==> config.mk <==
export PLATFORM = asap7
export DESIGN_NAME = alu_issue_stage_flat
export DESIGN_NICKNAME = d
export VERILOG_FILES = /design/src/rtl/alu_issue_stage_pkg.sv /design/src/rtl/alu_issue_stage_if.sv /design/src/rtl/alu_issue_stage_imm_extend.sv /design/src/rtl/alu_issue_stage.sv /design/src/flat_wrapper.sv
export SDC_FILE = /design/constraint.sdc
export NUM_CORES = 1
export LEC_CHECK = 0
export BUFFER_PORTS_ARGS = -buffer_cell BUFx4_ASAP7_75t_R
export CAP_MARGIN = 20
export CORE_MARGIN = 1
export CORE_UTILIZATION = 45
export CORNER = BC
export CTS_BUF_LIST = BUFx16f_ASAP7_75t_R
export DETAILED_ROUTE_END_ITERATION = 6
export PLACE_DENSITY_LB_ADDON = 0.2
export SYNTH_ARGS = -nofsm -noshare
export SYNTH_HDL_FRONTEND = slang
export SYNTH_HIERARCHICAL = 1
export SYNTH_MINIMUM_KEEP_SIZE = 0
export SYNTH_SLANG_ARGS = --single-unit
==> constraint.sdc <==
# times in ps, capacitances in fF
create_clock -name clock -period 170 [get_ports clock]
set_input_delay 34 -clock clock [delete_from_list [all_inputs] [get_ports clock]]
set_output_delay 34 -clock clock [all_outputs]
set_load 2 [all_outputs]
==> src/rtl/alu_issue_stage_pkg.sv <==
// alu_issue_stage_pkg: shared widths, opcode encodings and sequencer state
// encodings for the alu issue stage and its neighbours.
package alu_issue_stage_pkg;

  localparam int DEF_WORD_SIZE     = 16;
  localparam int DEF_OPCODE_SIZE   = 5;
  localparam int DEF_REG_ADDR_SIZE = 3;
  localparam int DEF_IMM_SIZE      = 8;

  localparam logic [DEF_OPCODE_SIZE-1:0] OP_NOT  = 5'd0;
  localparam logic [DEF_OPCODE_SIZE-1:0] OP_AND  = 5'd1;
  localparam logic [DEF_OPCODE_SIZE-1:0] OP_ANDI = 5'd2;
  localparam logic [DEF_OPCODE_SIZE-1:0] OP_OR   = 5'd3;
  localparam logic [DEF_OPCODE_SIZE-1:0] OP_XOR  = 5'd4;
  localparam logic [DEF_OPCODE_SIZE-1:0] OP_ADD  = 5'd5;
  localparam logic [DEF_OPCODE_SIZE-1:0] OP_ADDI = 5'd6;
  localparam logic [DEF_OPCODE_SIZE-1:0] OP_SUB  = 5'd7;
  localparam logic [DEF_OPCODE_SIZE-1:0] OP_COMP = 5'd8;
  localparam logic [DEF_OPCODE_SIZE-1:0] OP_LT   = 5'd9;
  localparam logic [DEF_OPCODE_SIZE-1:0] OP_EQ   = 5'd10;

  typedef enum logic [1:0] {
    IDLE = 2'd0,
    READ = 2'd1,
    EXEC = 2'd2,
    WB   = 2'd3
  } state_e;

  // Opcodes this stage is willing to send to the alu; anything else is rejected.
  function automatic logic is_legal_op(input logic [DEF_OPCODE_SIZE-1:0] op);
    case (op)
      OP_NOT, OP_AND, OP_ANDI, OP_OR, OP_XOR, OP_ADD,
      OP_ADDI, OP_SUB, OP_COMP, OP_LT, OP_EQ: return 1'b1;
      default:                                return 1'b0;
    endcase
  endfunction

endpackage

==> src/rtl/alu_issue_stage_if.sv <==
// alu_issue_stage_if: decoded-instruction valid/ready handshake between the
// decoder (master) and the issue stage (slave).
interface alu_issue_stage_if
  import alu_issue_stage_pkg::*;
#(
  parameter int OPCODE_SIZE   = DEF_OPCODE_SIZE,
  parameter int REG_ADDR_SIZE = DEF_REG_ADDR_SIZE,
  parameter int IMM_SIZE      = DEF_IMM_SIZE
);
  logic                     instr_valid;
  logic                     instr_ready;
  logic [OPCODE_SIZE-1:0]   instr_opcode;
  logic [REG_ADDR_SIZE-1:0] instr_rd;
  logic [REG_ADDR_SIZE-1:0] instr_rs1;
  logic [REG_ADDR_SIZE-1:0] instr_rs2;
  logic [IMM_SIZE-1:0]      instr_imm;

  modport master (
    output instr_valid, instr_opcode, instr_rd, instr_rs1, instr_rs2, instr_imm,
    input  instr_ready
  );

  modport slave (
    input  instr_valid, instr_opcode, instr_rd, instr_rs1, instr_rs2, instr_imm,
    output instr_ready
  );
endinterface

==> src/rtl/alu_issue_stage_imm_extend.sv <==
// alu_issue_stage_imm_extend: widens the immediate field to a full word,
// either sign-extended or zero-extended.
module alu_issue_stage_imm_extend #(
  parameter int IMM_SIZE  = 8,
  parameter int WORD_SIZE = 16
) (
  input  logic [IMM_SIZE-1:0]  imm,
  input  logic                 sign_ext,
  output logic [WORD_SIZE-1:0] imm_ext
);

  // Replicate the immediate's top bit only when sign extension is selected.
  always_comb begin
    imm_ext = {{(WORD_SIZE-IMM_SIZE){sign_ext & imm[IMM_SIZE-1]}}, imm};
  end

endmodule

==> src/rtl/alu_issue_stage.sv <==
// alu_issue_stage: non-pipelined sequencer feeding the alu. Reads operands
// from the register file, fires the alu for one cycle and writes the result
// back. Optional feature macro: ALU_ISSUE_COUNT_EN adds retired_count.
//
// state | meaning
// IDLE  | ready for an instruction; illegal opcodes are rejected here
// READ  | register-file addresses presented, data arrives next cycle
// EXEC  | alu_enable high, operands taken straight from the rf read data
// WB    | registered alu result written to rd, done pulsed
module alu_issue_stage
  import alu_issue_stage_pkg::*;
#(
  parameter int WORD_SIZE     = DEF_WORD_SIZE,
  parameter int OPCODE_SIZE   = DEF_OPCODE_SIZE,
  parameter int REG_ADDR_SIZE = DEF_REG_ADDR_SIZE,
  parameter int IMM_SIZE      = DEF_IMM_SIZE
) (
  input  logic                     clock,
  input  logic                     reset_n,
  alu_issue_stage_if.slave         instr_if,
  output logic [REG_ADDR_SIZE-1:0] rf_raddr1,
  output logic [REG_ADDR_SIZE-1:0] rf_raddr2,
  input  logic [WORD_SIZE-1:0]     rf_rdata1,
  input  logic [WORD_SIZE-1:0]     rf_rdata2,
  output logic                     rf_we,
  output logic [REG_ADDR_SIZE-1:0] rf_waddr,
  output logic [WORD_SIZE-1:0]     rf_wdata,
  output logic [OPCODE_SIZE-1:0]   alu_opcode,
  output logic [WORD_SIZE-1:0]     alu_input1,
  output logic [WORD_SIZE-1:0]     alu_input2,
  output logic                     alu_enable,
  input  logic [WORD_SIZE-1:0]     alu_result,
  output logic                     done,
  output logic                     illegal
`ifdef ALU_ISSUE_COUNT_EN
  ,
  output logic [WORD_SIZE-1:0]     retired_count
`endif
);

  state_e                   state_q, state_d;
  logic                     ready_q, ready_d;
  logic [OPCODE_SIZE-1:0]   op_q, op_d;
  logic [REG_ADDR_SIZE-1:0] rd_q, rd_d;
  logic [IMM_SIZE-1:0]      imm_q, imm_d;
  logic [REG_ADDR_SIZE-1:0] raddr1_q, raddr1_d;
  logic [REG_ADDR_SIZE-1:0] raddr2_q, raddr2_d;
  logic [OPCODE_SIZE-1:0]   alu_op_q, alu_op_d;
  logic [WORD_SIZE-1:0]     in1_q, in1_d;
  logic [WORD_SIZE-1:0]     in2_q, in2_d;
  logic                     alu_en_q, alu_en_d;
  logic                     we_q, we_d;
  logic [REG_ADDR_SIZE-1:0] waddr_q, waddr_d;
  logic [WORD_SIZE-1:0]     wdata_q, wdata_d;
  logic                     done_q, done_d;
  logic                     illegal_q, illegal_d;
`ifdef ALU_ISSUE_COUNT_EN
  logic [WORD_SIZE-1:0]     count_q, count_d;
`endif

  logic [WORD_SIZE-1:0]     imm_ext;
  logic [WORD_SIZE-1:0]     exec_in2;
  logic                     imm_sign;

  assign imm_sign = (op_q == OP_ADDI);

  alu_issue_stage_imm_extend #(
    .IMM_SIZE  (IMM_SIZE),
    .WORD_SIZE (WORD_SIZE)
  ) u_imm_extend (
    .imm      (imm_q),
    .sign_ext (imm_sign),
    .imm_ext  (imm_ext)
  );

  // Second alu operand: immediate forms and NOT override the rs2 read data.
  always_comb begin
    exec_in2 = rf_rdata2;
    case (op_q)
      OP_ADDI, OP_ANDI: exec_in2 = imm_ext;
      OP_NOT:           exec_in2 = '0;
      default:          exec_in2 = rf_rdata2;
    endcase
  end

  // Next-state and next-output computation for the four-state sequencer.
  always_comb begin
    state_d   = state_q;
    ready_d   = ready_q;
    op_d      = op_q;
    rd_d      = rd_q;
    imm_d     = imm_q;
    raddr1_d  = raddr1_q;
    raddr2_d  = raddr2_q;
    alu_op_d  = alu_op_q;
    in1_d     = in1_q;
    in2_d     = in2_q;
    alu_en_d  = 1'b0;
    we_d      = 1'b0;
    waddr_d   = waddr_q;
    wdata_d   = wdata_q;
    done_d    = 1'b0;
    illegal_d = 1'b0;
`ifdef ALU_ISSUE_COUNT_EN
    count_d   = count_q;
`endif
    case (state_q)
      IDLE: begin
        if (instr_if.instr_valid) begin
          op_d  = instr_if.instr_opcode;
          rd_d  = instr_if.instr_rd;
          imm_d = instr_if.instr_imm;
          if (is_legal_op(instr_if.instr_opcode)) begin
            raddr1_d = instr_if.instr_rs1;
            raddr2_d = instr_if.instr_rs2;
            ready_d  = 1'b0;
            state_d  = READ;
          end else begin
            illegal_d = 1'b1;
          end
        end
      end
      READ: begin
        alu_en_d = 1'b1;
        alu_op_d = op_q;
        state_d  = EXEC;
      end
      EXEC: begin
        // Remember the operands actually used so they hold after EXEC.
        in1_d   = rf_rdata1;
        in2_d   = exec_in2;
        we_d    = 1'b1;
        done_d  = 1'b1;
        waddr_d = rd_q;
`ifdef ALU_ISSUE_COUNT_EN
        count_d = count_q + WORD_SIZE'(1);
`endif
        state_d = WB;
      end
      WB: begin
        wdata_d = alu_result;
        ready_d = 1'b1;
        state_d = IDLE;
      end
    endcase
  end

  // Register all sequencer state; synchronous active-low reset aborts any instruction.
  always_ff @(posedge clock) begin
    if (!reset_n) begin
      state_q   <= IDLE;
      ready_q   <= 1'b1;
      op_q      <= '0;
      rd_q      <= '0;
      imm_q     <= '0;
      raddr1_q  <= '0;
      raddr2_q  <= '0;
      alu_op_q  <= '0;
      in1_q     <= '0;
      in2_q     <= '0;
      alu_en_q  <= 1'b0;
      we_q      <= 1'b0;
      waddr_q   <= '0;
      wdata_q   <= '0;
      done_q    <= 1'b0;
      illegal_q <= 1'b0;
`ifdef ALU_ISSUE_COUNT_EN
      count_q   <= '0;
`endif
    end else begin
      state_q   <= state_d;
      ready_q   <= ready_d;
      op_q      <= op_d;
      rd_q      <= rd_d;
      imm_q     <= imm_d;
      raddr1_q  <= raddr1_d;
      raddr2_q  <= raddr2_d;
      alu_op_q  <= alu_op_d;
      in1_q     <= in1_d;
      in2_q     <= in2_d;
      alu_en_q  <= alu_en_d;
      we_q      <= we_d;
      waddr_q   <= waddr_d;
      wdata_q   <= wdata_d;
      done_q    <= done_d;
      illegal_q <= illegal_d;
`ifdef ALU_ISSUE_COUNT_EN
      count_q   <= count_d;
`endif
    end
  end

  // The rf read data only lands in EXEC and the alu result only in WB, so
  // those operands pass straight through in their cycle and hold otherwise.
  assign alu_input1 = (state_q == EXEC) ? rf_rdata1 : in1_q;
  assign alu_input2 = (state_q == EXEC) ? exec_in2 : in2_q;
  assign rf_wdata   = (state_q == WB) ? alu_result : wdata_q;

  assign instr_if.instr_ready = ready_q;
  assign rf_raddr1  = raddr1_q;
  assign rf_raddr2  = raddr2_q;
  assign rf_we      = we_q;
  assign rf_waddr   = waddr_q;
  assign alu_opcode = alu_op_q;
  assign alu_enable = alu_en_q;
  assign done       = done_q;
  assign illegal    = illegal_q;
`ifdef ALU_ISSUE_COUNT_EN
  assign retired_count = count_q;
`endif

endmodule
==> src/flat_wrapper.sv <==
// flat-port wrapper written by rule: the top's interface ports become plain ports
module alu_issue_stage_flat import alu_issue_stage_pkg::*;
#(
  parameter int WORD_SIZE     = DEF_WORD_SIZE,
  parameter int OPCODE_SIZE   = DEF_OPCODE_SIZE,
  parameter int REG_ADDR_SIZE = DEF_REG_ADDR_SIZE,
  parameter int IMM_SIZE      = DEF_IMM_SIZE
)
  (clock, reset_n, rf_raddr1, rf_raddr2, rf_rdata1, rf_rdata2, rf_we, rf_waddr, rf_wdata, alu_opcode, alu_input1, alu_input2, alu_enable, alu_result, done, illegal, instr_if_instr_valid, instr_if_instr_opcode, instr_if_instr_rd, instr_if_instr_rs1, instr_if_instr_rs2, instr_if_instr_imm, instr_if_instr_ready);
  alu_issue_stage_if #(.OPCODE_SIZE(OPCODE_SIZE), .REG_ADDR_SIZE(REG_ADDR_SIZE), .IMM_SIZE(IMM_SIZE)) instr_if_i ();
  input  logic clock;
  input  logic reset_n;
  output logic [REG_ADDR_SIZE-1:0] rf_raddr1;
  output logic [REG_ADDR_SIZE-1:0] rf_raddr2;
  input  logic [WORD_SIZE-1:0] rf_rdata1;
  input  logic [WORD_SIZE-1:0] rf_rdata2;
  output logic rf_we;
  output logic [REG_ADDR_SIZE-1:0] rf_waddr;
  output logic [WORD_SIZE-1:0] rf_wdata;
  output logic [OPCODE_SIZE-1:0] alu_opcode;
  output logic [WORD_SIZE-1:0] alu_input1;
  output logic [WORD_SIZE-1:0] alu_input2;
  output logic alu_enable;
  input  logic [WORD_SIZE-1:0] alu_result;
  output logic done;
  output logic illegal;
  input wire logic [$bits(instr_if_i.instr_valid)-1:0] instr_if_instr_valid;
  input wire logic [$bits(instr_if_i.instr_opcode)-1:0] instr_if_instr_opcode;
  input wire logic [$bits(instr_if_i.instr_rd)-1:0] instr_if_instr_rd;
  input wire logic [$bits(instr_if_i.instr_rs1)-1:0] instr_if_instr_rs1;
  input wire logic [$bits(instr_if_i.instr_rs2)-1:0] instr_if_instr_rs2;
  input wire logic [$bits(instr_if_i.instr_imm)-1:0] instr_if_instr_imm;
  output wire logic [$bits(instr_if_i.instr_ready)-1:0] instr_if_instr_ready;
  assign instr_if_i.instr_valid = instr_if_instr_valid;
  assign instr_if_i.instr_opcode = instr_if_instr_opcode;
  assign instr_if_i.instr_rd = instr_if_instr_rd;
  assign instr_if_i.instr_rs1 = instr_if_instr_rs1;
  assign instr_if_i.instr_rs2 = instr_if_instr_rs2;
  assign instr_if_i.instr_imm = instr_if_instr_imm;
  assign instr_if_instr_ready = instr_if_i.instr_ready;
  alu_issue_stage #(.WORD_SIZE(WORD_SIZE), .OPCODE_SIZE(OPCODE_SIZE), .REG_ADDR_SIZE(REG_ADDR_SIZE), .IMM_SIZE(IMM_SIZE)) u_core (.clock(clock), .reset_n(reset_n), .instr_if(instr_if_i), .rf_raddr1(rf_raddr1), .rf_raddr2(rf_raddr2), .rf_rdata1(rf_rdata1), .rf_rdata2(rf_rdata2), .rf_we(rf_we), .rf_waddr(rf_waddr), .rf_wdata(rf_wdata), .alu_opcode(alu_opcode), .alu_input1(alu_input1), .alu_input2(alu_input2), .alu_enable(alu_enable), .alu_result(alu_result), .done(done), .illegal(illegal));
endmodule
After elaboration in Yosys (flattened, before gate mapping)
Memory sizes are Yosys's and may differ from the RTL's.
Cells that the tools add are included.

word-level totals
  flip-flop bits (word level) = 84
  bits in read-only memories = 16
  input bits = 73
  output and inout bits = 67
  word-level logic and storage cells = 49
  memories = 1

cells by class
  equal/unequal tests = 7
  mux-type cells = 16
  bitwise logic cells = 1
  reductions and logical operators = 9

memories
  memory           words  bits a word  read ports  clocked after memory_dff  wr ports  RTL line                   RTL
  (no name shown)  16     1            1           0                         0         alu_issue_stage_pkg.sv:31  case (op)

operators by type and width
  kind                                                  count
  two-way mux 16 bit                                    3
  case mux 16 bit (2 select lines)                      1
  AND reduction 3 bit                                   3
  two-way mux 1 bit                                     8
  case mux 2 bit (4 select lines)                       1
  equality test 5 x 2 -> 1 bit (second input constant)  1
  equality test 5 x 3 -> 1 bit (second input constant)  1
  logical NOT 5 bit                                     1
  equality test 2 bit (second input constant)           2
  two-way mux 2 bit                                     2
  AND reduction 2 bit                                   2
  equality test 2 x 1 -> 1 bit (second input constant)  1
  logical NOT 2 bit                                     1
  != test 2 x 1 -> 1 bit (second input constant)        1
  != test 2 bit (second input constant)                 1
  case mux 1 bit (2 select lines)                       1
  nonzero test 2 bit                                    1
  OR reduction 2 bit                                    1
  AND 1 bit                                             1

Logic depth before layout (Yosys ltp)
Gate-level depths: netlist of the first run.
An unclocked memory read counts as a cell.

  word-level depth = 7
  depth in mapped cells = 6
  gate-level depth less buffers = 5

Hierarchy
The synthesis of the first run kept the hierarchy.

modules (own cells, without submodules)
  module                      times used  cells an instance  area an instance (um^2)  seq. area each (um^2)
  alu_issue_stage             1           421                55.258                   24.494
  alu_issue_stage_imm_extend  1           16                 1.239                    0.000

Worst setup path after synthesis of the first run
OpenSTA, ideal clock, no wires.

  kind = register to output
  start = reg u_core.op_q[4]
  end = out alu_input2[15]
  data arrival time = 147.6 ps
  required time = 136.0 ps
  setup slack = -11.6 ps
  stages on the path, launching flop included = 7
  buffers on the path = 1
  cell sequence = DFFHQNx1 AND3x4 AND3x1 AND2x4 BUFx2 AO22x1 OR2x2

on the way
  word-level cells in the longest chain between the ends = 4
  elaborated cells on any way between the ends = 7
  classes of those cells = 2 x eq/ne; 2 x mux; 1 x bitwise; 2 x reduce/logical

ends and longest elaborated chain
  what                              RTL line                          RTL
  start, declared                   alu_issue_stage.sv:43             logic [OPCODE_SIZE-1:0] op_q, op_d;
  start signal, assigned            alu_issue_stage.sv:173            op_q <= op_d;
  equality test 5 x 3 -> 1 bit      alu_issue_stage.sv:65             assign imm_sign = (op_q == OP_ADDI);
  via u_core.imm_sign               alu_issue_stage.sv:63             logic imm_sign;
  AND 1 bit                         alu_issue_stage_imm_extend.sv:14  imm_ext = {{(WORD_SIZE-IMM_SIZE){sign_ext & imm[IMM_SIZE-1]}}, imm};
  via u_core.imm_ext[8]             alu_issue_stage.sv:61             logic [WORD_SIZE-1:0] imm_ext;
  case mux 16 bit (2 select lines)  alu_issue_stage.sv:79             case (op_q)
  two-way mux 16 bit                -
  end, declared                     flat_wrapper.sv:22                output logic [WORD_SIZE-1:0] alu_input2;

The timed path passes the listed nets, and every way through them passes these cells.

Worst setup path in the final report of the first run
  start = reg u_core.op_q[0]
  end = out alu_input2[9]

on the way
  word-level cells in the longest chain between the ends = 4
  elaborated cells on any way between the ends = 7
  classes of those cells = 2 x eq/ne; 2 x mux; 1 x bitwise; 2 x reduce/logical

ends and longest elaborated chain
  what                                                                          RTL line
  equality test 5 x 3 -> 1 bit or equality test 5 x 2 -> 1 bit (tied branches)  alu_issue_stage.sv:65, alu_issue_stage.sv:79
  AND 1 bit or OR reduction 2 bit (tied branches)                               alu_issue_stage_imm_extend.sv:14, alu_issue_stage.sv:79
  case mux 16 bit (2 select lines) *                                            alu_issue_stage.sv:79
  two-way mux 16 bit *                                                          -

Mark *: on every way between the ends. The rest lies on a longest branch, timed or not.

==> results of run 1 <==
[through the flow]
| stage | area [sq um] | TNS (ps) |
|---|---|---|
| floorplan | 56.6 | -108 |
| global placement | 71.6 | -792 |
| detailed placement | 71.6 | -829 |
| CTS | 82.2 | -2605 |
| global route | 82.6 | -2869 |
| finish | 82.6 | -2535 |
[kinds of logic (layout without fill, tap and decap cells)]
| group | after synthesis | after routing | share of synthesized area [%] |
|---|---|---|---|
| and+or+nand+nor | 152 | 155 | 24.7 |
| AOI/OAI and AO/OA | 105 | 105 | 21.0 |
| DFF | 84 | 84 | 43.4 |
| buffers and inverters | 96 | 255 | 11.0 |
[flip-flops by register name, indices dropped and copies added (netlist names)]
name / flops
u_core/alu_enable: 1
u_core/alu_opcode: 5
u_core/done: 1
u_core/illegal: 1
u_core/imm_q: 8
u_core/in1_q: 16
u_core/in2_q: 16
u_core/instr_if.instr_ready: 1
u_core/op_q: 5
u_core/rd_q: 3
u_core/rf_raddr1: 3
u_core/rf_raddr2: 3
u_core/rf_waddr: 3
u_core/state_q: 2
u_core/wdata_q: 16
[timing repair]
action / CTS / global route
setup buffers: 18 / 2
resized for setup: 148 / 13
setup endpoints to repair: 66 / 75
gates cloned: 10 / 0
pin swaps: 48 / 30
[routing by layer]
layer	share of wire, %	GRT usage (%)
M2	41	20.1
M3	48	17.4
M4	6.2	2.73
M5	5.4	4.22
M6	0	0
M7	0	0
[final cells by class]
type | count | share of cell area, %
multi-input cells | 260 | 33.3
flip-flops and latches | 84 | 29.6
repair buffers | 188 | 27.1
clock buffers | 10 | 3.88
well taps | 82 | 2.89
inverters | 51 | 2.74
clock inverters | 6 | 0.406
[critical path, delay by kind of cell (launching register included)]
kind / cells / cell delay [ps]
buffers and inverters: 1 / 12
flip-flops: 1 / 40
AO/OA/AOI/OAI: 1 / 20
AND/OR/NAND/NOR: 3 / 77
[power by group]
group,switching [W],leakage (nW),internal [W]
sequential,0.0000199,13.7,0.000810
combinational,0.000180,48.2,0.000273
clock,0.000313,3.44,0.000543
total,0.000513,65.3,0.00163
[path summary, 6_finish.rpt]
kind	start	endpoint	slack, ps	cells past startpoint
worst max-delay path	u_core/op_q[0]$_SDFFE_PN0P_	alu_input2[9]	-55	5
worst min-delay path	instr_if_instr_rs1[2]	u_core/rf_raddr1[2]$_SDFFE_PN0P_	22	2
worst max register to register	u_core/state_q[0]$_SDFFE_PN0P_	u_core/rf_raddr2[1]$_SDFFE_PN0P_	-16	8
worst min register to register	u_core/instr_if.instr_ready$_SDFFE_PN1P_	u_core/instr_if.instr_ready$_SDFFE_PN1P_	48	2
[placed cells by master, fill, tap and decap left out]
cell,Yosys,routed
AND3x4,1,1
BUFx4,0,94
AND2x4,5,6
OR3x1,1,1
AND3x1,37,36
NOR2x1,32,13
AND2x2,13,12
BUFx12f,0,5
BUFx16f,0,10
BUFx6f,6,63
AND4x2,1,2
OAI21x1,1,1
BUFx4f,3,1
OR3x2,1,2
AOI211x1,1,1
AO22x2,10,16
OR2x2,44,44
AND3x2,0,1
NAND2x1,14,14
INVx1,49,51
AO221x1,1,1
AO21x1,6,6
OA211x2,31,31
AO21x2,16,16
NAND3x2,0,1
INVx2,2,5
AOI21x1,1,1
DFFHQNx1,84,84
NAND2x2,1,2
OA21x2,32,32
BUFx3,5,25
INVx3,0,1
NOR2x2,1,20
==> flow_metrics.env, run 1 <==
export IMPL_dieArea_sq_um=174
export IMPL_vdd_drop_max_mv=15.2
export IMPL_total_leakage_power_nw=65.3
export IMPL_antenna_left=0
export IMPL_period_needed_ps=225
export IMPL_final_core_util_pct=66.8
export IMPL_cts_tree="done"
export IMPL_htree_levels=3
export IMPL_final_cells=681
export IMPL_status="complete, but fails checks"
export IMPL_fp_dieW_um=13.2
export IMPL_dr_pass1_iters=2
export IMPL_syn_inst=437
export IMPL_final_nets=667
export IMPL_overflow=0
export IMPL_pin_count=140
export IMPL_async_flop_share_pct=0
export IMPL_seqCellArea_sq_um=24.5
export IMPL_port_buffers=139
export IMPL_ys_top_cells_by_count="DFFHQNx1 (84), INVx1 (49), OR2x2 (44)"
export IMPL_timing_fmax_ghz=4.45
export IMPL_grt_pass1_wl_um=2040
export IMPL_netlist_area_sq_um=56.5
export IMPL_grt_pass1_vias=4289
export IMPL_synth_top_area_share_pct=43.4
export IMPL_routed_wl_um=1260
export IMPL_critPathMaxFanout=8
export IMPL_fin_skew_ps=3.12
export IMPL_synthToLayoutAreaGrowth_pct=46.2
export IMPL_drt_drc_violations_left=0
export IMPL_synth_area_leaders="DFFHQNx1 (43%), OR2x2 (6.8%), OA211x2 (6.4%)"
export IMPL_relSlewSlack_pct=76.8
export IMPL_gp_congestion=0.526
export IMPL_nFillCells=667
export IMPL_antenna_cells=0
export IMPL_holdBufCountCts=0
export IMPL_crit_arrival_ps=191
export IMPL_wl_m2_um=512
export IMPL_root_buffer="BUFx16f"
export IMPL_drt_first_iter_violations=65
export IMPL_rows=41
export IMPL_worst_setup_path_type="register to output pin"
export IMPL_cp_end_kind="output pin"
export IMPL_holdWs_ps=21.6
export IMPL_numCtsBuffers=9
export IMPL_clk_latency_ps=37
export IMPL_multi_input_area_sq_um=27.5
export IMPL_cp_cell_sequence="AND3x4 -> AND4x2 -> AO22x2 -> OR2x2 -> BUFx6f"
export IMPL_worstSetupStartpointType="register"
export IMPL_syn_area_per_cell_sq_um=0.129
export IMPL_layout_setup_ws_ps=-54.5
export IMPL_rsz0062_at_grt="yes"
export IMPL_vias=4233
export IMPL_synth_seq_area_share_pct=43.4
export IMPL_synth_top_cell_by_area="DFFHQNx1"
export IMPL_synth_flop_cell="DFFHQNx1"
export IMPL_clkSinkCount=84
export IMPL_cp_slowest_cell="DFFHQNx1"
export IMPL_worst_pin_slew_ps=74.2
export IMPL_wl_m4_um=78
export IMPL_required_ps=136
export IMPL_p_total_w=0.00214
export IMPL_grt_usage_pct=9.05
export IMPL_maxCapViolations=0
export IMPL_synth_distinct_cells=31
export IMPL_start_util_pct=45.7
export IMPL_wl_m3_um=604
export IMPL_worstHoldPathType="input pin to register"
export IMPL_grt_start_max_net_pins=46
export IMPL_violations="setup timing"
export IMPL_synth_seq_cells=84
export IMPL_core_area_sq_um=124
export IMPL_dp_cells=638
export IMPL_drv_slew=0
export IMPL_ys_warn_count=34
export IMPL_cts_buffer_depth=2
export IMPL_pre_cts_ws_ps=-27.7
export IMPL_syn_nets=510
export IMPL_hold_viol=0
export IMPL_place_hpwl_um=854
export IMPL_synth_most_common_cell="DFFHQNx1"
export IMPL_die_h_um=13.2
export IMPL_routedWlPerCell_um=1.85
export IMPL_viasPerCell=6.22
export IMPL_cpPeakStageDelay_ps=40
export IMPL_drive_above_1_share_pct=65.1
export IMPL_clk_pin_slew_ps=10
export IMPL_powerDensity_nw_per_um2=25900
export IMPL_setup_violations=72
export IMPL_period_share_pct=132
(Power assumes the default switching activity.)
==> inputs of run 2 (changes only) <==
==> constraint.sdc (replaced) <==
# times in ps, capacitances in fF
create_clock -name clock -period 260 [get_ports clock]
set_input_delay 52 -clock clock [delete_from_list [all_inputs] [get_ports clock]]
set_output_delay 52 -clock clock [all_outputs]
set_load 2 [all_outputs]
==> flow_metrics.env, run 2 (same netlist as run 1, synthesis figures left out) <==
export IMPL_worst_setup_path_type="register to output pin"
export IMPL_rsz0062_at_grt="no"
export IMPL_min_to="u_core/rf_raddr1[2]$_SDFFE_PN0P_"
export IMPL_cp_slowest_cell="DFFHQNx1"
export IMPL_vdd_drop_max_mv=9.07
export IMPL_final_common_cell="BUFx4"
export IMPL_grt_pass1_vias=3872
export IMPL_status="finished clean"
export IMPL_worst_pin_slew_ps=132
export IMPL_port_buffers=139
export IMPL_required_ps=208
export IMPL_rows=41
export IMPL_grt_pass1_wl_um=1810
export IMPL_cp_cell_sequence="AND3x4 -> AND3x1 -> AND2x4 -> AO22x2 -> OR2x2 -> BUFx4"
export IMPL_fp_dieW_um=13.2
export IMPL_viasPerCell=6.35
export IMPL_drt_drc_violations_left=0
export IMPL_p_total_w=0.00131
export IMPL_clk_pin_slew_ps=9
export IMPL_critPathTopFamily="simple AND/OR/NAND/NOR gates"
export IMPL_drv_slew=0
export IMPL_cts_tree="done"
export IMPL_grt_start_max_net_pins=83
export IMPL_maxCapViolations=0
export IMPL_min_path_cells=2
export IMPL_relSlewSlack_pct=58.9
export IMPL_final_cell_mix="BUFx4 (139), DFFHQNx1 (83), INVx1 (50)"
export IMPL_pin_count=140
export IMPL_critPathMaxFanout=8
export IMPL_cp_end_kind="output pin"
export IMPL_timing_fmax_ghz=3.97
export IMPL_synthToLayoutAreaGrowth_pct=31.8
export IMPL_path_buf_inv=1
export IMPL_htree_levels=3
export IMPL_pre_cts_ws_ps=34.9
export IMPL_start_util_pct=45.7
export IMPL_wl_m2_um=509
export IMPL_grt_use_m4_pct=3.07
export IMPL_wl_m3_um=480
export IMPL_routed_wl_um=1160
export IMPL_antenna_left=0
export IMPL_grtUsagem3_pct=13.3
export IMPL_worstSetupStartpointType="register"
export IMPL_worstHoldPathType="input pin to register"
export IMPL_hp_start="instr_if_instr_rs1[2]"
export IMPL_top_regs="u_core/in1_q x16, u_core/in2_q x16, u_core/wdata_q x16"
export IMPL_vias=4094
export IMPL_core_area_sq_um=124
export IMPL_period_share_pct=96.9
export IMPL_grt_usage_pct=7.95
export IMPL_place_hpwl_um=815
export IMPL_period_needed_ps=252
export IMPL_root_buffer="BUFx16f"
export IMPL_drive_above_1_share_pct=58.6
export IMPL_die_h_um=13.2
export IMPL_antenna_cells=0
export IMPL_fin_skew_ps=4.38
export IMPL_grt_util_m2_pct=18.8
export IMPL_hold_viol=0
export IMPL_crit_arrival_ps=200
export IMPL_cpPeakStageDelay_ps=43
export IMPL_drt_first_iter_violations=104
export IMPL_final_nets=631
export IMPL_dr_pass1_iters=4
export IMPL_r2r_end="u_core/rf_raddr2[0]$_SDFFE_PN0P_"
export IMPL_r2r_slack_ps=92
export IMPL_dieArea_sq_um=174
export IMPL_gp_congestion=0.526
export IMPL_clk_latency_ps=39
export IMPL_total_leakage_power_nw=54.1
export IMPL_reg2reg_from="u_core/state_q[1]$_SDFFE_PN0P_"
export IMPL_layout_setup_ws_ps=7.96
export IMPL_reg2reg_depth=5
export IMPL_overflow=0
export IMPL_numCtsBuffers=9
export IMPL_powerDensity_nw_per_um2=17600
export IMPL_cts_buffer_depth=2
export IMPL_setup_violations=0
export IMPL_clkSinkCount=84
export IMPL_wl_m4_um=92
export IMPL_setup_tns_ps=0
export IMPL_routedWlPerCell_um=1.79
export IMPL_top_usage_layer="M2"
==> run 2: changes by cell type in the layout (fill, tap and decap cells not counted), sizes merged <==
cell   change
INV        +1
NAND2      +1
OR3        -1
BUF       -37
==> run 2: through the flow <==
stage / area [sq um] / util [%] / hold WS, ps / instances
5_1_grt: 74.5 / 60.2 / 36.2 / 645
3_5_place_dp: 70.0 / 56.6 / 47.0 / 621
2_1_floorplan: 56.5 / - / 49.6 / 437
3_3_place_gp: 70.0 / 56.6 / 46.8 / 621
4_1_cts: 73.6 / 59.4 / 38.8 / 639
6_report: 74.5 / 60.2 / 39.2 / 645
==> run 2: how the worst max path moves through the flow <==
| stage | cells past startpoint | end | startpoint | slack (ps) |
|---|---|---|---|---|
| floorplan | 6 | alu_input2[15] | u_core/op_q[4]$_SDFFE_PN0P_ | 60 |
| global placement | 6 | alu_input2[15] | u_core/state_q[1]$_SDFFE_PN0P_ | 35 |
| detailed placement | 6 | alu_input2[15] | u_core/state_q[1]$_SDFFE_PN0P_ | 35 |
| CTS | 5 | alu_input2[15] | u_core/op_q[4]$_SDFFE_PN0P_ | -1 |
| global route | 5 | alu_input2[1] | u_core/op_q[4]$_SDFFE_PN0P_ | 0.4 |
| finish | 6 | alu_input2[8] | u_core/op_q[4]$_SDFFE_PN0P_ | 8 |
==> run 2: worst reg2reg max path: cells and delay by family, from the launching register on <==
kind	cells	stage delay (ps)
AO/OA/AOI/OAI	1	20
flip-flops	1	41
AND/OR/NAND/NOR	3	72
buffers and inverters	1	25
==> run 2: repair_timing <==
action,in CTS,in global routing
setup buffers,1,4
cloned,1,2
gates resized for setup,2,8
endpoints found under the setup margin,32,45
hold buffers,0,0
pin swaps,3,2
==> run 2: where the power goes <==
group          switching, W  total (W)  internal (W)  leakage (nW)
Clock              0.000205   0.000528      0.000323          3.20
Combinational      0.000101   0.000242      0.000140          37.2
Sequential        0.0000123   0.000542      0.000530          13.8
==> run 2: per-layer routing <==
layer  vias to the layer above  share of wire (%)
M1                        1663                  -
M2                        2097                 44
M3                         251                 42
M4                          83                8.0
M5                           0                6.3
M6                           0                  0
M7                           -                  0
==> run 2: layout make-up <==
class	instances	area (sq um)
multi-input cells	260	26.3
flip-flops and latches	84	24.5
repair buffers	152	15.7
fillers	679	49.3
inverters	51	2.26
clock buffers	9	2.89
well taps	82	2.39
clock inverters	7	0.437
==> inputs of run 3 (changes only) <==
--- a/config.mk
+++ b/config.mk
@@ -5,6 +5,7 @@
 export SDC_FILE = /design/constraint.sdc
 export NUM_CORES = 1
 export LEC_CHECK = 0
+export ABC_AREA = 1
 export BUFFER_PORTS_ARGS = -buffer_cell BUFx4_ASAP7_75t_R
 export CAP_MARGIN = 20
 export CORE_MARGIN = 1
@@ -12,7 +13,7 @@
 export CORNER = BC
 export CTS_BUF_LIST = BUFx16f_ASAP7_75t_R
 export DETAILED_ROUTE_END_ITERATION = 6
-export PLACE_DENSITY_LB_ADDON = 0.2
+export PLACE_DENSITY = 0.72
 export SYNTH_ARGS = -nofsm -noshare
 export SYNTH_HDL_FRONTEND = slang
 export SYNTH_HIERARCHICAL = 1
==> constraint.sdc (replaced) <==
# times in ps, capacitances in fF
create_clock -name clock -period 260 [get_ports clock]
set_input_delay 52 -clock clock [delete_from_list [all_inputs] [get_ports clock]]
set_output_delay 52 -clock clock [all_outputs]
set_load 1 [all_outputs]
==> flow_metrics.env, run 3 <==
export IMPL_viasPerCell=6.28
export IMPL_pwr_share_comb_pct=21.6
export IMPL_final_cell_mix="BUFx4 (139), DFFHQNx1 (83), INVx1 (68)"
export IMPL_cts_buffer_depth=2
export IMPL_antenna_cells=0
export IMPL_cp_cell_sequence="INVx2 -> NOR2x1 -> AND3x1 -> AND2x4 -> INVx1 -> NOR3x1 -> OAI21x1 -> NAND2x1 -> BUFx4"
export IMPL_synth_distinct_cells=25
export IMPL_dieArea_sq_um=190
export IMPL_place_hpwl_um=932
export IMPL_clkSinkCount=84
export IMPL_synth_area_leaders="DFFHQNx1 (39%), AOI21x1 (8.1%), NOR2x1 (5.2%)"
export IMPL_netlist_area_sq_um=62.3
export IMPL_powerDensity_nw_per_um2=16800
export IMPL_top_regs="u_core/in1_q x16, u_core/in2_q x16, u_core/wdata_q x16"
export IMPL_cp_end_kind="output pin"
export IMPL_fp_dieW_um=13.8
export IMPL_grt_usage_pct=8.18
export IMPL_syn_inst=481
export IMPL_worst_pin_slew_ps=78.2
export IMPL_drv_slew=0
export IMPL_period_needed_ps=256
export IMPL_holdBufCountCts=0
export IMPL_core_area_sq_um=136
export IMPL_synth_top_cell_by_area="DFFHQNx1"
export IMPL_vdd_drop_max_mv=7.47
export IMPL_crit_arrival_ps=204
export IMPL_dr_pass1_iters=3
export IMPL_relSlewSlack_pct=75.6
export IMPL_synthToLayoutAreaGrowth_pct=32.1
export IMPL_syn_area_per_cell_sq_um=0.130
export IMPL_async_flop_share_pct=0
export IMPL_critPathMaxFanout=8
export IMPL_routed_wl_um=1320
export IMPL_hold_viol=0
export IMPL_synth_seq_cells=84
export IMPL_layout_setup_ws_ps=3.52
export IMPL_final_nets=697
export IMPL_pin_count=140
export IMPL_wl_m2_um=537
export IMPL_period_share_pct=98.6
export IMPL_root_buffer="BUFx16f"
export IMPL_clk_pin_slew_ps=10
export IMPL_total_leakage_power_nw=55.9
export IMPL_grt_pass1_vias=4243
export IMPL_ys_warn_count=34
export IMPL_holdWs_ps=34.6
export IMPL_swShare_pct=27.1
export IMPL_synth_top_area_share_pct=39.3
export IMPL_synth_most_common_cell="DFFHQNx1"
export IMPL_seq_power_share_pct=39.1
export IMPL_port_buffers=139
export IMPL_gp_congestion=0.543
export IMPL_syn_nets=554
export IMPL_clk_latency_ps=38
export IMPL_synth_seq_area_share_pct=39.3
export IMPL_pre_cts_ws_ps=26.7
export IMPL_worstHoldPathType="input pin to register"
export IMPL_vias=4492
export IMPL_routedWlPerCell_um=1.85
export IMPL_final_common_cell="BUFx4"
export IMPL_overflow=0
export IMPL_cpPeakStageDelay_ps=42
export IMPL_grt_start_max_net_pins=33
export IMPL_grt_pass1_wl_um=2020
export IMPL_power_internal_w=0.00101
export IMPL_worst_setup_path_type="register to output pin"
export IMPL_ys_top_cells_by_count="DFFHQNx1 (84), INVx1 (70), AOI21x1 (43)"
export IMPL_timing_fmax_ghz=3.90
export IMPL_drive_above_1_share_pct=47.5
export IMPL_rows=43
export IMPL_antenna_left=0
export IMPL_cp_slowest_cell="DFFHQNx1"
export IMPL_cts_tree="done"
export IMPL_required_ps=208
export IMPL_p_sw_w=0.000376
export IMPL_rsz0062_at_grt="yes"
export IMPL_synth_flop_cell="DFFHQNx1"
export IMPL_drt_drc_violations_left=0
export IMPL_wl_m3_um=613
export IMPL_maxCapViolations=0
export IMPL_die_h_um=13.8
export IMPL_fin_skew_ps=2.90
export IMPL_drt_first_iter_violations=86
export IMPL_setup_violations=0
export IMPL_start_util_pct=45.8
export IMPL_wl_m4_um=109
export IMPL_htree_levels=3
export IMPL_status="finished clean"
export IMPL_clockPowerShare_pct=39.3
export IMPL_numCtsBuffers=9
export IMPL_nFillCells=737
export IMPL_worstSetupStartpointType="register"
## run 3: changes by cell type in the layout (fill, tap and decap cells not counted), sizes merged, moves of 15 or more
cell	delta
NOR3	+16
AO22	-16
INV	+27
BUF	+17
AO21	+29
AND3	-37
AOI21	+42
NAND2	+22
OAI21	+23
OA211	-23
OR2	-44
AND2	+15
## run 3: layout make-up
class	instances	area (sq um)	share of cell area, %
Multi-Input combinational cell	282	30.4	36.9
Clock inverter	7	0.554	0.673
Clock buffer	9	2.89	3.51
Inverter	72	3.37	4.09
Timing Repair Buffer	169	17.5	21.3
Timing Repair inverter	6	0.569	0.691
Tap cell	86	2.51	3.05
Sequential cell	84	24.5	29.8
## run 3: per-layer routing
layer / vias to the layer above / part of all wire [%] / global-route usage (%)
M4: 72 / 8.3 / 3.02
M2: 2337 / 41 / 18.5
M6: 0 / 0 / 0
M5: 0 / 4.5 / 3.48
M7: - / 0 / 0
M3: 287 / 46 / 15.2
M1: 1796 / - / -
## run 3: kinds of logic (layout without fill, tap and decap cells)
kind of cell,Yosys count,count (layout),synth area share [%]
AND/OR/NAND/NOR,128,129,22.3
buffers and inverters,116,263,12.1
flip-flops,84,84,39.3
AO/OA/AOI/OAI,153,153,26.3
## run 3: final timing paths
path                                                          startpoint                                        to  cells after the start  slack, ps
worst min register to register  u_core/instr_if.instr_ready$_SDFFE_PN1P_  u_core/instr_if.instr_ready$_SDFFE_PN1P_                      1         35
worst max-delay path                         u_core/op_q[3]$_SDFFE_PN0P_                            alu_input2[15]                      9          4
worst min-delay path                               instr_if_instr_imm[1]              u_core/imm_q[1]$_SDFFE_PN0P_                      2         35
worst max register to register            u_core/state_q[0]$_SDFFE_PN0P_              u_core/imm_q[7]$_SDFFE_PN0P_                      5         43
## run 3: repair_timing
item / in CTS / in global routing
setup buffers: 8 / 14
gates cloned: 1 / 6
gates resized for setup: 5 / 11
pin swaps: 10 / 10
endpoints found under the setup margin: 32 / 48
## run 3: power groups by stage
stage          Combinational, W  Clock, W  Sequential [W]
6_report               0.000300  0.000545        0.000542
5_1_grt                0.000312  0.000565        0.000542
4_1_cts                0.000285  0.000549        0.000541
3_5_place_dp           0.000270         0        0.000555
3_3_place_gp           0.000268         0        0.000555
2_1_floorplan          0.000194         0        0.000553
## run 3: critical path: cells and delay by family (launching register included)
family                 cells  cell delay, ps
AOI/OAI and AO/OA          1              11
buffers and inverters      3              39
DFF                        1              42
and+or+nand+nor            5              73
## run 3: per-stage QoR
step           utilization [%]  total power [W]  instance area [sq um]  cells  setup TNS [ps]
6_report                  60.5          0.00139                   82.3    715               0
5_1_grt                   60.5          0.00142                   82.3    715           -12.6
4_1_cts                   58.8          0.00138                   80.1    695               0
3_5_place_dp              55.5         0.000824                   75.5    670               0
3_3_place_gp              55.5         0.000822                   75.5    670               0
2_1_floorplan                -         0.000747                   62.3    481               0
